==> config.mk <==
export PLATFORM = asap7
export DESIGN_NAME = moore_pattern_detector
export DESIGN_NICKNAME = d
export VERILOG_FILES = /design/src/rtl/patdet_pkg.sv /design/src/rtl/patdet_sat_counter.sv /design/src/rtl/moore_pattern_detector.sv
export SDC_FILE = /design/constraint.sdc
export NUM_CORES = 1
export LEC_CHECK = 0
export ABC_AREA = 0
export BUFFER_PORTS_ARGS = -buffer_cell BUFx2_ASAP7_75t_R
export CAP_MARGIN = 40
export CORE_AREA = 1.5 1.5 7.6 6.3
export CORNER = WC
export CTS_BUF_LIST = BUFx4_ASAP7_75t_R
export CTS_CLUSTER_DIAMETER = 25
export DETAILED_ROUTE_END_ITERATION = 7
export DIE_AREA = 0 0 9.1 7.8
export MAX_ROUTING_LAYER = M5
export PLACE_DENSITY_LB_ADDON = 0.3
export SYNTH_ARGS = -nofsm -noshare
export SYNTH_HDL_FRONTEND = slang
export SYNTH_SLANG_ARGS = --single-unit
==> constraint.sdc <==
# times in ps, capacitances in fF
create_clock -name clk -period 535 [get_ports clk]
set_input_delay 26.75 -clock clk [delete_from_list [all_inputs] [get_ports clk]]
set_output_delay 26.75 -clock clk [all_outputs]
set_load 2 [all_outputs]
==> src/rtl/patdet_pkg.sv <==
// ============================================================================
// Module      : patdet_pkg
// Description : Shared state encoding and helpers for the Moore pattern detector.
// Revision    : 1.0 - initial release
// ============================================================================
`default_nettype none

package patdet_pkg;

  localparam int STATE_W = 2;

  typedef enum logic [STATE_W-1:0] {
    S_FILL  = 2'd0,
    S_SCAN  = 2'd1,
    S_MATCH = 2'd2
  } patdet_state_t;

  // Masked window compare: a zero mask bit excludes that position.
  function automatic logic window_hit(input logic [31:0] hist,
                                      input logic [31:0] pattern,
                                      input logic [31:0] mask);
    return ((hist ^ pattern) & mask) == 32'd0;
  endfunction

endpackage : patdet_pkg

`default_nettype wire

==> src/rtl/patdet_sat_counter.sv <==
// ============================================================================
// Module      : patdet_sat_counter
// Description : Saturating up-counter with clear; clear plus increment yields 1.
// Revision    : 1.0 - initial release
// ============================================================================
`default_nettype none

module patdet_sat_counter #(
  parameter int CNT_W = 8
) (
  input  logic             clk,
  input  logic             rst,
  input  logic             inc,
  input  logic             clr,
  output logic [CNT_W-1:0] q
);

  logic [CNT_W-1:0] cnt_q;
  logic [CNT_W-1:0] cnt_d;

  always_comb begin
    cnt_d = cnt_q;
    if (clr) begin
      cnt_d = CNT_W'(inc);
    end else if (inc && (cnt_q != {CNT_W{1'b1}})) begin
      cnt_d = cnt_q + 1'b1;
    end
  end

  always_ff @(posedge clk) begin
    if (rst) begin
      cnt_q <= '0;
    end else begin
      cnt_q <= cnt_d;
    end
  end

  assign q = cnt_q;

endmodule : patdet_sat_counter

`default_nettype wire

==> src/rtl/moore_pattern_detector.sv <==
// ============================================================================
// Module      : moore_pattern_detector
// Description : Moore serial pattern detector with loadable pattern, selectable
//               overlap and saturating match counter.
//               Define PATDET_MASK_EN to add a loadable don't-care mask.
// Revision    : 1.0 - initial release
// ============================================================================
`default_nettype none

module moore_pattern_detector
  import patdet_pkg::*;
#(
  parameter int                 PAT_LEN = 4,
  parameter logic [PAT_LEN-1:0] PATTERN = 4'b1100,
  parameter bit                 OVERLAP = 1'b1,
  parameter int                 CNT_W   = 8
) (
  input  logic               clk,
  input  logic               rst,
  input  logic               in_valid,
  input  logic               x,
  input  logic               pat_load,
  input  logic [PAT_LEN-1:0] pat_in,
`ifdef PATDET_MASK_EN
  input  logic [PAT_LEN-1:0] pat_mask_in,
`endif
  input  logic               count_clr,
  output logic               z,
  output logic [CNT_W-1:0]   match_count
);

  localparam int                FILL_W    = $clog2(PAT_LEN + 1);
  localparam logic [FILL_W-1:0] FILL_FULL = FILL_W'(PAT_LEN);

  patdet_state_t       state_q, state_d;
  logic [PAT_LEN-1:0]  hist_q, hist_d;
  logic [FILL_W-1:0]   fill_q, fill_d;
  logic [PAT_LEN-1:0]  pattern_q, pattern_d;
  logic [PAT_LEN-1:0]  mask_w;

  logic [PAT_LEN-1:0]  hist_n;
  logic [FILL_W-1:0]   fill_n;
  logic                hit;

`ifdef PATDET_MASK_EN
  logic [PAT_LEN-1:0] mask_q;

  always_ff @(posedge clk) begin
    if (rst) begin
      mask_q <= '1;
    end else if (pat_load) begin
      mask_q <= pat_mask_in;
    end
  end

  assign mask_w = mask_q;
`else
  assign mask_w = '1;
`endif

  assign hist_n = {hist_q[PAT_LEN-2:0], x};
  assign fill_n = (fill_q == FILL_FULL) ? FILL_FULL : fill_q + 1'b1;

  always_comb begin
    state_d   = state_q;
    hist_d    = hist_q;
    fill_d    = fill_q;
    pattern_d = pattern_q;
    hit       = 1'b0;

    if (pat_load) begin
      pattern_d = pat_in;
      hist_d    = '0;
      fill_d    = '0;
      state_d   = S_FILL;
    end else if (in_valid) begin
      hit    = (fill_n == FILL_FULL) &&
               window_hit(32'(hist_n), 32'(pattern_q), 32'(mask_w));
      hist_d = hist_n;
      fill_d = fill_n;
      if (hit) begin
        state_d = S_MATCH;
        // Without overlap the next match must be built from fresh bits only.
        if (!OVERLAP) begin
          hist_d = '0;
          fill_d = '0;
        end
      end else if (fill_n < FILL_FULL) begin
        state_d = S_FILL;
      end else begin
        state_d = S_SCAN;
      end
    end
  end

  always_ff @(posedge clk) begin
    if (rst) begin
      state_q   <= S_FILL;
      hist_q    <= '0;
      fill_q    <= '0;
      pattern_q <= PATTERN;
    end else begin
      state_q   <= state_d;
      hist_q    <= hist_d;
      fill_q    <= fill_d;
      pattern_q <= pattern_d;
    end
  end

  assign z = (state_q == S_MATCH);

  patdet_sat_counter #(
    .CNT_W (CNT_W)
  ) u_match_cnt (
    .clk (clk),
    .rst (rst),
    .inc (hit),
    .clr (count_clr),
    .q   (match_count)
  );

endmodule : moore_pattern_detector

`default_nettype wire

==> results of run 1 <==
-- flip-flops by register name, indices dropped and copies added (netlist names) --
signal,flops
state_q,2
hist_q,3
pattern_q,4
fill_q,3
u_match_cnt.q,8
-- where the power goes --
| group | total (mW) | leakage [nW] | switching [mW] | internal [mW] |
|---|---|---|---|---|
| logic | 0.00642 | 158 | 0.00289 | 0.00337 |
| clock network | 0.0187 | 5.66 | 0.0104 | 0.00832 |
| registers | 0.0363 | 53.1 | 0.000686 | 0.0356 |
| total | 0.0615 | 217 | 0.0140 | 0.0473 |
-- worst max path at each step --
stage,startpoint,end,slack [ps],cells past startpoint
floorplan,hist_q[0],u_match_cnt.q[1],137,5
global placement,hist_q[0],u_match_cnt.q[1],130,5
detailed placement,hist_q[0],u_match_cnt.q[1],124,5
CTS,hist_q[0],u_match_cnt.q[1],126,5
global route,hist_q[0],u_match_cnt.q[1],118,5
finish,hist_q[0],u_match_cnt.q[1],126,5
-- through the flow --
stage	cell area (µm²)	utilization, %	hold WS, ps
finish	17.9	64.3	5.62
global route	17.9	64.3	4.31
CTS	17.9	64.3	5.24
detailed placement	17.2	62.0	77.0
global placement	17.2	62.0	75.8
floorplan	15.6	-	35.5
-- routing by layer --
layer	wire length (µm)	track usage, %	vias up
M1	-	-	446
M2	115	11.9	546
M3	107	7.99	45
M4	15	2.25	10
M5	7	0.800	0
M6	0	-	0
M7	0	-	-
-- worst max-delay path, stage by stage (launching register included) --
cell,delay (ps)
DFFHQNx1_ASAP7_75t_R,101
XOR2x2_ASAP7_75t_R,49
OR4x1_ASAP7_75t_R,78
AO211x2_ASAP7_75t_R,64
OR5x1_ASAP7_75t_R,84
OAI21x1_ASAP7_75t_R,16
-- kinds of logic (layout without fill, tap and decap cells) --
| family | count (synthesis) | in the layout |
|---|---|---|
| flops | 20 | 20 |
| compound gates | 30 | 30 |
| xor+xnor | 4 | 4 |
| buf+inv | 25 | 42 |
| simple gates | 45 | 45 |
-- layout make-up --
type	instances	area, µm²	area share, %
clock inverters	1	0.0583	0.327
multi-input cells	79	8.37	46.9
inverters	16	0.700	3.92
clock buffers	3	0.306	1.71
well taps	34	0.991	5.55
flip-flops and latches	20	5.83	32.7
repair buffers	22	1.60	8.98
-- layout by cell type, fill, tap and decap left out, drive strengths merged, types with 2 or more instances in the layout --
master,synthesis,final
AND2,2,2
AND3,5,5
AO21,3,3
AOI21,2,2
BUF,9,25
DFFHQN,20,20
INV,16,17
NAND2,11,11
NOR2,9,9
OA21,6,6
OA211,10,10
OAI21,6,6
OR2,7,7
OR3,5,5
OR4,3,3
OR5,3,3
XOR2,3,3
==> flow_summary.toml, run 1 <==
[outcome]
status = "finished clean"

[critical_path]
cp_data_arrival_time_ps = 467
number_of_cells_on_the_worst_reg_to_reg_path = 5
worst-setup-path-type = "flop to flop"
start_kind = "flop"
crit_path_max_fanout = 10
timing.rr.start = "hist_q[0]"
crit_path_end_kind = "flop"
end_of_the_worst_register_to_register_path = "u_match_cnt.q[1]"
crit_required_ps = 593
rrSetupSlack_ps = 126

[clock_network]
cts_hold_buf = 4
cts_max_level = 1
cts_resized = 0
cts_post_setup_buffers_inserted = 0
clkSinkCount = 20
path_clk_slew_ps = 34
cts_inserted_buffers = 3
tritoncts_clock_tree = "done"
cts_max_path_bufs = 2
clk_latency_ps = 74
clockRootBuffer = "BUFx4_ASAP7_75t_R"

[die]
floorplan.io_pins = 19
chipHeight_um = 7.80
core_um2 = 27.8
rows = 17
dieArea_um2 = 71.0
dieWidth_um = 9.10
initial_core_utilization_pct = 56.0

[timing]
hold_viol_final = 0
post-route-worst-setup-slack_ps = 126
worst_pin_slew_ps = 113
layout_min_cycle_time_ps = 409
slew_violations = 0
setup_repair_after_global_routing_missed_its_margin = "no"
final_worst_path_cycle_share_pct = 76.4
fin_worst_skew_ps = 4.54
tns_setup_ps = 0
setup_violations = 0
max-slew-margin-rel_pct = 64.8
fmaxAchievable_mhz = 2450

[yosys]
syn-mean-instance-area_um2 = 0.125
synth_top_area_share_pct = 37.5
synthTopCellsByArea = "DFFHQNx1_ASAP7_75t_R (37%), OA211x2_ASAP7_75t_R (7.5%), NAND2x1_ASAP7_75t_R (6.2%), NOR2x1_ASAP7_75t_R (5.1%), INVx1_ASAP7_75t_R (4.5%)"
synth_area_um2 = 15.6
post_synth_inst_count = 124
synth_warn = 1
synth_sequential_area_ratio_pct = 37.5
postSynth.asyncResetShare_pct = 0
synth-seq-cells = 20
synth_nets = 134
synth.largest_area_cell = "DFFHQNx1_ASAP7_75t_R"
synth_comb_area_leader = "simple AND/OR/NAND/NOR gates"
synthDistinctLibCells = 22
synthSimpleGateAreaFrac_pct = 26.3
primary_ff_master_synth = "DFFHQNx1_ASAP7_75t_R"
synthXorXnorAreaFrac_pct = 4.22
synth-compound-area-share_pct = 23.2
yosysMostFrequentCell = "DFFHQNx1_ASAP7_75t_R"
synthAdderAreaFrac_pct = 0
netlist_top_cells_count = "DFFHQNx1_ASAP7_75t_R (20), INVx1_ASAP7_75t_R (16), NAND2x1_ASAP7_75t_R (11)"

[placement]
detailedPlacementHpwl_um = 197
place_ws_ps = 124
routabilityCongestion = 0.540
post-place-cells = 167
number_of_port_buffers = 18

[global_routing]
first_global_vias = 992
grt_pass1_wl_um = 426
largest_net_degree_at_the_start_of_global_routing = 13
grt_overflow_total = 0
globalRouteTotalUtil_pct = 6.10

[layout]
number_of_nets_at_the_end_of_the_flow = 152
nFillCells = 146
layout.cells.non_filler = 175
diodes = 0
synthToLayoutAreaGrowth_pct = 14.8
drive_above_1_share_pct = 41.1

[routing]
detail_route.iter0.violations = 20
detail_route.vias_per_cell = 5.98
drc = 0
vias = 1047
drt_pre_antenna_iters = 2
drt.antenna.violating_nets = 0
routed_wire_length_per_instance_um = 1.41
drt-total-wl_um = 246

[min_path]
start_point_of_the_worst_min_delay_path = "x"
hp-class = "input pin to flop"
holdPathStages = 2
hold_path_sink = "hist_q[0]"

[power]
power.ir.vdd_worst_mv = 0.949
leakage_nw = 217
power.density_cell_area_nw_per_um2 = 3440
totalPowerFinal_mw = 0.0615

[flow_run]
drv.max_cap_violation_count = 0
(Power assumes the default switching activity.)
==> run 2, diff against run 1 <==
--- a/config.mk
+++ b/config.mk
@@ -5,15 +5,15 @@
 export SDC_FILE = /design/constraint.sdc
 export NUM_CORES = 1
 export LEC_CHECK = 0
-export ABC_AREA = 0
+export ABC_AREA = 1
 export BUFFER_PORTS_ARGS = -buffer_cell BUFx2_ASAP7_75t_R
 export CAP_MARGIN = 40
-export CORE_AREA = 1.5 1.5 7.6 6.3
+export CORE_AREA = 1.5 1.5 8.4 6.9
 export CORNER = WC
 export CTS_BUF_LIST = BUFx4_ASAP7_75t_R
 export CTS_CLUSTER_DIAMETER = 25
 export DETAILED_ROUTE_END_ITERATION = 7
-export DIE_AREA = 0 0 9.1 7.8
+export DIE_AREA = 0 0 9.9 8.4
 export MAX_ROUTING_LAYER = M5
 export PLACE_DENSITY_LB_ADDON = 0.3
 export SYNTH_ARGS = -nofsm -noshare
==> constraint.sdc (replaced) <==
# times in ps, capacitances in fF
create_clock -name clk -period 350 [get_ports clk]
set_input_delay 17.5 -clock clk [delete_from_list [all_inputs] [get_ports clk]]
set_output_delay 17.5 -clock clk [all_outputs]
set_load 2 [all_outputs]
==> run 2 against run 1 <==
Via count rose by 14%. Critical path type unchanged. Worst setup slack got worse by 120 ps. Cell count rose by 26%. Count of clock-buffer cells in the layout did not move. Largest power group unchanged. Synthesized area rose by 16%. Global-route usage barely moved. Register-to-register slack got worse by 120 ps. Worst hold slack got worse by 5.3 ps. Synthesized cell count rose by 10%. Wire length rose by 20%.
==> flow_summary.toml, run 2 <==
[outcome]
status = "finished clean"

[layout]
final_cell_mix = "BUFx2_ASAP7_75t_R (48), NAND2x1_ASAP7_75t_R (20), DFFHQNx1_ASAP7_75t_R (20)"
diodes = 0
synthToLayoutAreaGrowth_pct = 26.4
nFillCells = 193
drive_above_1_share_pct = 50.8
number_of_nets_at_the_end_of_the_flow = 195
number_of_flip_flops_under_the_largest_register_name = 8
final_common_cell = "BUFx2_ASAP7_75t_R"
layout.cells.non_filler = 221

[die]
core_um2 = 35.2
floorplan.io_pins = 19
initial_core_utilization_pct = 51.1
dieWidth_um = 9.90
chipHeight_um = 8.40
dieArea_um2 = 83.2
rows = 19

[clock_network]
clk_latency_ps = 73
cts_max_level = 1
tritoncts_clock_tree = "done"
clkSinkCount = 20
path_clk_slew_ps = 32
cts_inserted_buffers = 3
clockRootBuffer = "BUFx4_ASAP7_75t_R"
cts_max_path_bufs = 2

[yosys]
post_synth_inst_count = 137
primary_ff_master_synth = "DFFHQNx1_ASAP7_75t_R"
synth_sequential_area_ratio_pct = 32.4
synthXorXnorAreaFrac_pct = 9.16
synth_warn = 1
synth_area_um2 = 18.0
synth-compound-area-share_pct = 17.7
synthSimpleGateAreaFrac_pct = 31.5
netlist_top_cells_count = "NAND2x1_ASAP7_75t_R (21), DFFHQNx1_ASAP7_75t_R (20), AOI21x1_ASAP7_75t_R (13)"
synthDistinctLibCells = 23
yosysMostFrequentCell = "NAND2x1_ASAP7_75t_R"
synth_top_area_share_pct = 32.4
synthAdderAreaFrac_pct = 0
postSynth.asyncResetShare_pct = 0
syn-mean-instance-area_um2 = 0.131
synth.largest_area_cell = "DFFHQNx1_ASAP7_75t_R"
synth-seq-cells = 20
synthTopCellsByArea = "DFFHQNx1_ASAP7_75t_R (32%), NAND2x1_ASAP7_75t_R (10%), AOI21x1_ASAP7_75t_R (8.4%), XOR2x2_ASAP7_75t_R (6.2%), NOR2x1_ASAP7_75t_R (5.4%)"
synth_nets = 147
synth_comb_area_leader = "simple AND/OR/NAND/NOR gates"

[timing]
tns_setup_ps = 0
fin_worst_skew_ps = 3.58
slew_violations = 0
max-slew-margin-rel_pct = 54.9
hold_viol_final = 0
setup_violations = 0
worst_hold_slack_ps = 0.337
setup_repair_after_global_routing_missed_its_margin = "yes"
final_worst_path_cycle_share_pct = 99.1
post-route-worst-setup-slack_ps = 3.05
fmaxAchievable_mhz = 2880
worst_pin_slew_ps = 144
layout_min_cycle_time_ps = 347

[power]
power_frac_clock_pct = 28.1
p_sw_share_pct = 24.1
power.ir.vdd_worst_mv = 1.68
totalPowerFinal_mw = 0.0976
leakage_nw = 293
internal_power_mw = 0.0738
net_switching_power_mw = 0.0235
comb_power_share_pct = 14.9
power.density_cell_area_nw_per_um2 = 4300
sequentialPowerShare_pct = 57.0

[routing]
detail_route.iter0.violations = 8
vias = 1189
drt_pre_antenna_iters = 2
drt.antenna.violating_nets = 0
drt-total-wl_um = 295
drc = 0
routed_wire_length_per_instance_um = 1.33
detail_route.vias_per_cell = 5.38

[critical_path]
critical_path.max_stage_delay_ps = 95
critical_path.slowest_cell = "DFFHQNx1_ASAP7_75t_R"
crit_path_max_fanout = 6
worst_setup_path_endpoint = "u_match_cnt.q[2]"
cp_data_arrival_time_ps = 414
start_kind = "flop"
timing.critical_path.from = "pattern_q[3]"
crit_required_ps = 417
rrSetupSlack_ps = 3
path_buf_inv = 1
crit_family = "simple AND/OR/NAND/NOR gates"
worst-setup-path-type = "flop to flop"
number_of_cells_on_the_worst_reg_to_reg_path = 8
timing.rr.start = "pattern_q[3]"
crit_path_end_kind = "flop"
end_of_the_worst_register_to_register_path = "u_match_cnt.q[2]"
timing.critical_path.depth = 8
crit_path_cell_trace = "XNOR2x1 > NAND2x1 > NOR2x2 > BUFx6f > NAND3x2 > NOR2x2 > NAND2x1 > AOI21x1"

[placement]
place_ws_ps = 2.14
number_of_port_buffers = 18
detailedPlacementHpwl_um = 239
post-place-cells = 199
routabilityCongestion = 0.515

[min_path]
hp-class = "input pin to flop"
holdPathStages = 3

[global_routing]
globalRouteTotalUtil_pct = 6.09
first_global_vias = 1160
grt_pass1_wl_um = 503
largest_net_degree_at_the_start_of_global_routing = 11
grt_overflow_total = 0

[flow_run]
drv.max_cap_violation_count = 0
==> run 2: worst min path at each step <==
stage | startpoint | endpoint | slack, ps
3_3_place_gp | pat_in[2] | pattern_q[2] | 57
4_1_cts | rst | u_match_cnt.q[0] | 0.1
3_5_place_dp | pat_in[3] | pattern_q[3] | 58
5_1_grt | rst | u_match_cnt.q[0] | 0.8
6_report | rst | u_match_cnt.q[0] | 0.3
2_1_floorplan | pat_in[2] | pattern_q[2] | 28
==> run 2: per-stage QoR <==
stage | instance area, µm² | util, %
floorplan | 18.0 | -
global placement | 20.8 | 59.2
detailed placement | 20.8 | 59.2
CTS | 22.3 | 63.4
global route | 22.7 | 64.6
finish | 22.7 | 64.6
==> run 2: layout make-up <==
cell class                      count  area (µm²)  share of cell area (%)
Tap cell                           38        1.11                    4.88
Sequential cell                    20        5.83                    25.7
Clock buffer                        3       0.306                    1.35
Timing Repair Buffer               50        3.79                    16.7
Inverter                           21        1.14                    5.01
Multi-Input combinational cell     89        10.5                    46.4
==> run 2: cell families after synthesis <==
logic type / after synthesis
AO/OA/AOI/OAI: 29
XOR/XNOR: 10
flip-flops: 20
AND/OR/NAND/NOR: 50
buffers and inverters: 28
==> run 2: layer usage <==
metal	global-route usage (%)	wire, µm	vias up
M3	9.04	140	42
M6	-	0	0
M2	10.6	126	627
M5	1.20	11	0
M7	-	0	-
M1	-	-	508
M4	1.83	16	12
==> run 2: power by group through the flow <==
stage               Combinational, mW  Clock [mW]  Sequential [mW]
finish                         0.0145      0.0274           0.0556
floorplan                     0.00961           0           0.0577
global route                   0.0153      0.0296           0.0556
detailed placement             0.0117           0           0.0577
global placement               0.0115           0           0.0577
CTS                            0.0140      0.0281           0.0557
==> run 2: repair_timing <==
action / CTS / global route
setup buffers: 2 / 5
resized for setup: 2 / 1
setup endpoints to repair: 4 / 8
gates cloned: 0 / 0
pin swaps: 7 / 8
hold endpoints to repair: 7 / 0
hold buffers: 12 / 0
==> run 2: tightest hold or removal path, cell delays in order <==
cell                delay, ps
BUFx2_ASAP7_75t_R          19
BUFx2_ASAP7_75t_R          36
NOR3x1_ASAP7_75t_R         24
==> run 3, diff against run 2 <==
--- a/config.mk
+++ b/config.mk
@@ -8,12 +8,12 @@
 export ABC_AREA = 1
 export BUFFER_PORTS_ARGS = -buffer_cell BUFx2_ASAP7_75t_R
 export CAP_MARGIN = 40
-export CORE_AREA = 1.5 1.5 8.4 6.9
+export CORE_AREA = 1.5 1.5 8 6.6
 export CORNER = WC
 export CTS_BUF_LIST = BUFx4_ASAP7_75t_R
 export CTS_CLUSTER_DIAMETER = 25
 export DETAILED_ROUTE_END_ITERATION = 7
-export DIE_AREA = 0 0 9.9 8.4
+export DIE_AREA = 0 0 9.5 8.1
 export MAX_ROUTING_LAYER = M5
 export PLACE_DENSITY_LB_ADDON = 0.3
 export SYNTH_ARGS = -nofsm -noshare
==> constraint.sdc (replaced) <==
# times in ps, capacitances in fF
create_clock -name clk -period 330 [get_ports clk]
set_input_delay 16.5 -clock clk [delete_from_list [all_inputs] [get_ports clk]]
set_output_delay 16.5 -clock clk [all_outputs]
set_load 2 [all_outputs]
==> run 3 against run 2 <==
Non-clock buffer count grew 8. The flow now finishes with violations (negative setup slack). Worst setup slack lost 14 ps. Die area shrank 7.5%. Clock skew grew 0.51 ps. Global-route usage grew 0.91 points. Wire length grew 3.7%.
==> flow_summary.toml, run 3 (synthesis gave the netlist of run 2 again) <==
[outcome]
status = "finished with violations"
failing_checks = "negative setup slack"

[timing]
post-route-worst-setup-slack_ps = -11.0
hold_viol_final = 0
worst_pin_slew_ps = 140
fin_worst_skew_ps = 4.09
slew_violations = 0
max-slew-margin-rel_pct = 56.1
fmaxAchievable_mhz = 2930
tns_setup_ps = -75.2
layout_min_cycle_time_ps = 341
worst_hold_slack_ps = 7.09
setup_violations = 8
setup_repair_after_global_routing_missed_its_margin = "yes"
final_worst_path_cycle_share_pct = 103

[routing]
drc = 0
drt.antenna.violating_nets = 0
detail_route.iter0.violations = 9
routed_wire_length_per_instance_um = 1.34
wl_m4_um = 22
detailroute.wirelength.m3_um = 143
routedLengthm2_um = 132
vias = 1220
drt_pre_antenna_iters = 2
detail_route.vias_per_cell = 5.35
drt-total-wl_um = 306

[global_routing]
largest_net_degree_at_the_start_of_global_routing = 12
first_global_vias = 1218
grt_pass1_wl_um = 532
grt_overflow_total = 0
globalRouteTotalUtil_pct = 7.00

[critical_path]
crit_path_max_fanout = 6
cp_data_arrival_time_ps = 393
timing.critical_path.from = "fill_q[0]"
timing.rr.start = "fill_q[0]"
start_kind = "flop"
crit_path_end_kind = "flop"
worst-setup-path-type = "flop to flop"
crit_required_ps = 382

[layout]
layout.cells.non_filler = 228
drive_above_1_share_pct = 53.1
number_of_flip_flops_under_the_largest_register_name = 8
number_of_nets_at_the_end_of_the_flow = 203
final_non_filler_cell_area_um2 = 23.4
final_common_cell = "BUFx2_ASAP7_75t_R"
diodes = 0
final_cell_mix = "BUFx2_ASAP7_75t_R (55), NAND2x1_ASAP7_75t_R (20), DFFHQNx1_ASAP7_75t_R (20)"
final_core_utilization_pct = 74.2
synthToLayoutAreaGrowth_pct = 30.0

[clock_network]
cts_inserted_buffers = 3
clk_latency_ps = 75
cts_max_path_bufs = 2
tritoncts_clock_tree = "done"
path_clk_slew_ps = 35
clockRootBuffer = "BUFx4_ASAP7_75t_R"
cts_max_level = 1
clkSinkCount = 20

[placement]
routabilityCongestion = 0.543
detailedPlacementHpwl_um = 239
number_of_port_buffers = 18
post-place-cells = 206
placed_area_um2 = 21.6

[flow_run]
drv.max_cap_violation_count = 0

[die]
dieArea_um2 = 77.0
dieWidth_um = 9.50
core_um2 = 31.5
floorplan.io_pins = 19
initial_core_utilization_pct = 57.1
rows = 18
chipHeight_um = 8.10

[power]
power.ir.vdd_worst_mv = 1.92
power.density_cell_area_nw_per_um2 = 4570
leakage_nw = 307

[min_path]
hp-class = "input pin to flop"
start_point_of_the_worst_min_delay_path = "x"
run 3: through the flow:
| stage | power (mW) | setup WS (ps) |
|---|---|---|
| after floorplan | 0.0714 | -21.2 |
| after global placement | 0.0742 | -9.46 |
| after detailed placement | 0.0745 | -15.8 |
| after CTS | 0.107 | -16.0 |
| after global routing | 0.110 | -26.1 |
| final | 0.107 | -11.0 |
run 3: final cells by class:
class / count / area, µm²
fillers: 170 / 8.12
repair buffers: 58 / 4.45
well taps: 36 / 1.05
inverters: 21 / 1.14
clock inverters: 1 / 0.0583
clock buffers: 3 / 0.306
multi-input cells: 89 / 10.5
flip-flops and latches: 20 / 5.83
run 3: metal layers:
| layer | GRT usage [%] | up-vias | share of wire, % |
|---|---|---|---|
| M1 | - | 524 | - |
| M2 | 12.4 | 630 | 43 |
| M3 | 10.2 | 54 | 47 |
| M4 | 2.36 | 12 | 7.2 |
| M5 | 1.30 | 0 | 2.9 |
| M6 | - | 0 | 0 |
| M7 | - | - | 0 |
run 3: final timing paths:
kind,end,cells past startpoint,slack (ps)
max,u_match_cnt.q[4],8,-11
max reg2reg,u_match_cnt.q[4],8,-11
min reg2reg,u_match_cnt.q[7],1,84
min,hist_q[0],3,7
run 3: what timing repair did:
action | 4_1_cts | 5_1_grt
setup buffers | 1 | 0
gates resized for setup | 1 | 0
pin swaps | 6 | 5
endpoints found under the setup margin | 9 | 9
hold endpoints to repair | 7 | 0
hold buffers | 17 | 0
run 3: critical path, cell delays in order (launching register included):
cell	delay, ps
DFFHQNx1_ASAP7_75t_R	98
NOR2x1_ASAP7_75t_R	30
NAND2x1_ASAP7_75t_R	31
NAND2x2_ASAP7_75t_R	28
NAND2x2_ASAP7_75t_R	28
NOR2x2_ASAP7_75t_R	24
NAND2x2_ASAP7_75t_R	37
NAND2x1_ASAP7_75t_R	22
AOI21x1_ASAP7_75t_R	19
run 3: power by group:
part / total [mW] / switching [mW] / internal [mW]
Sequential: 0.0589 / 0.00113 / 0.0577
Clock: 0.0314 / 0.0179 / 0.0135
Combinational: 0.0165 / 0.00790 / 0.00832
Total: 0.107 / 0.0269 / 0.0795
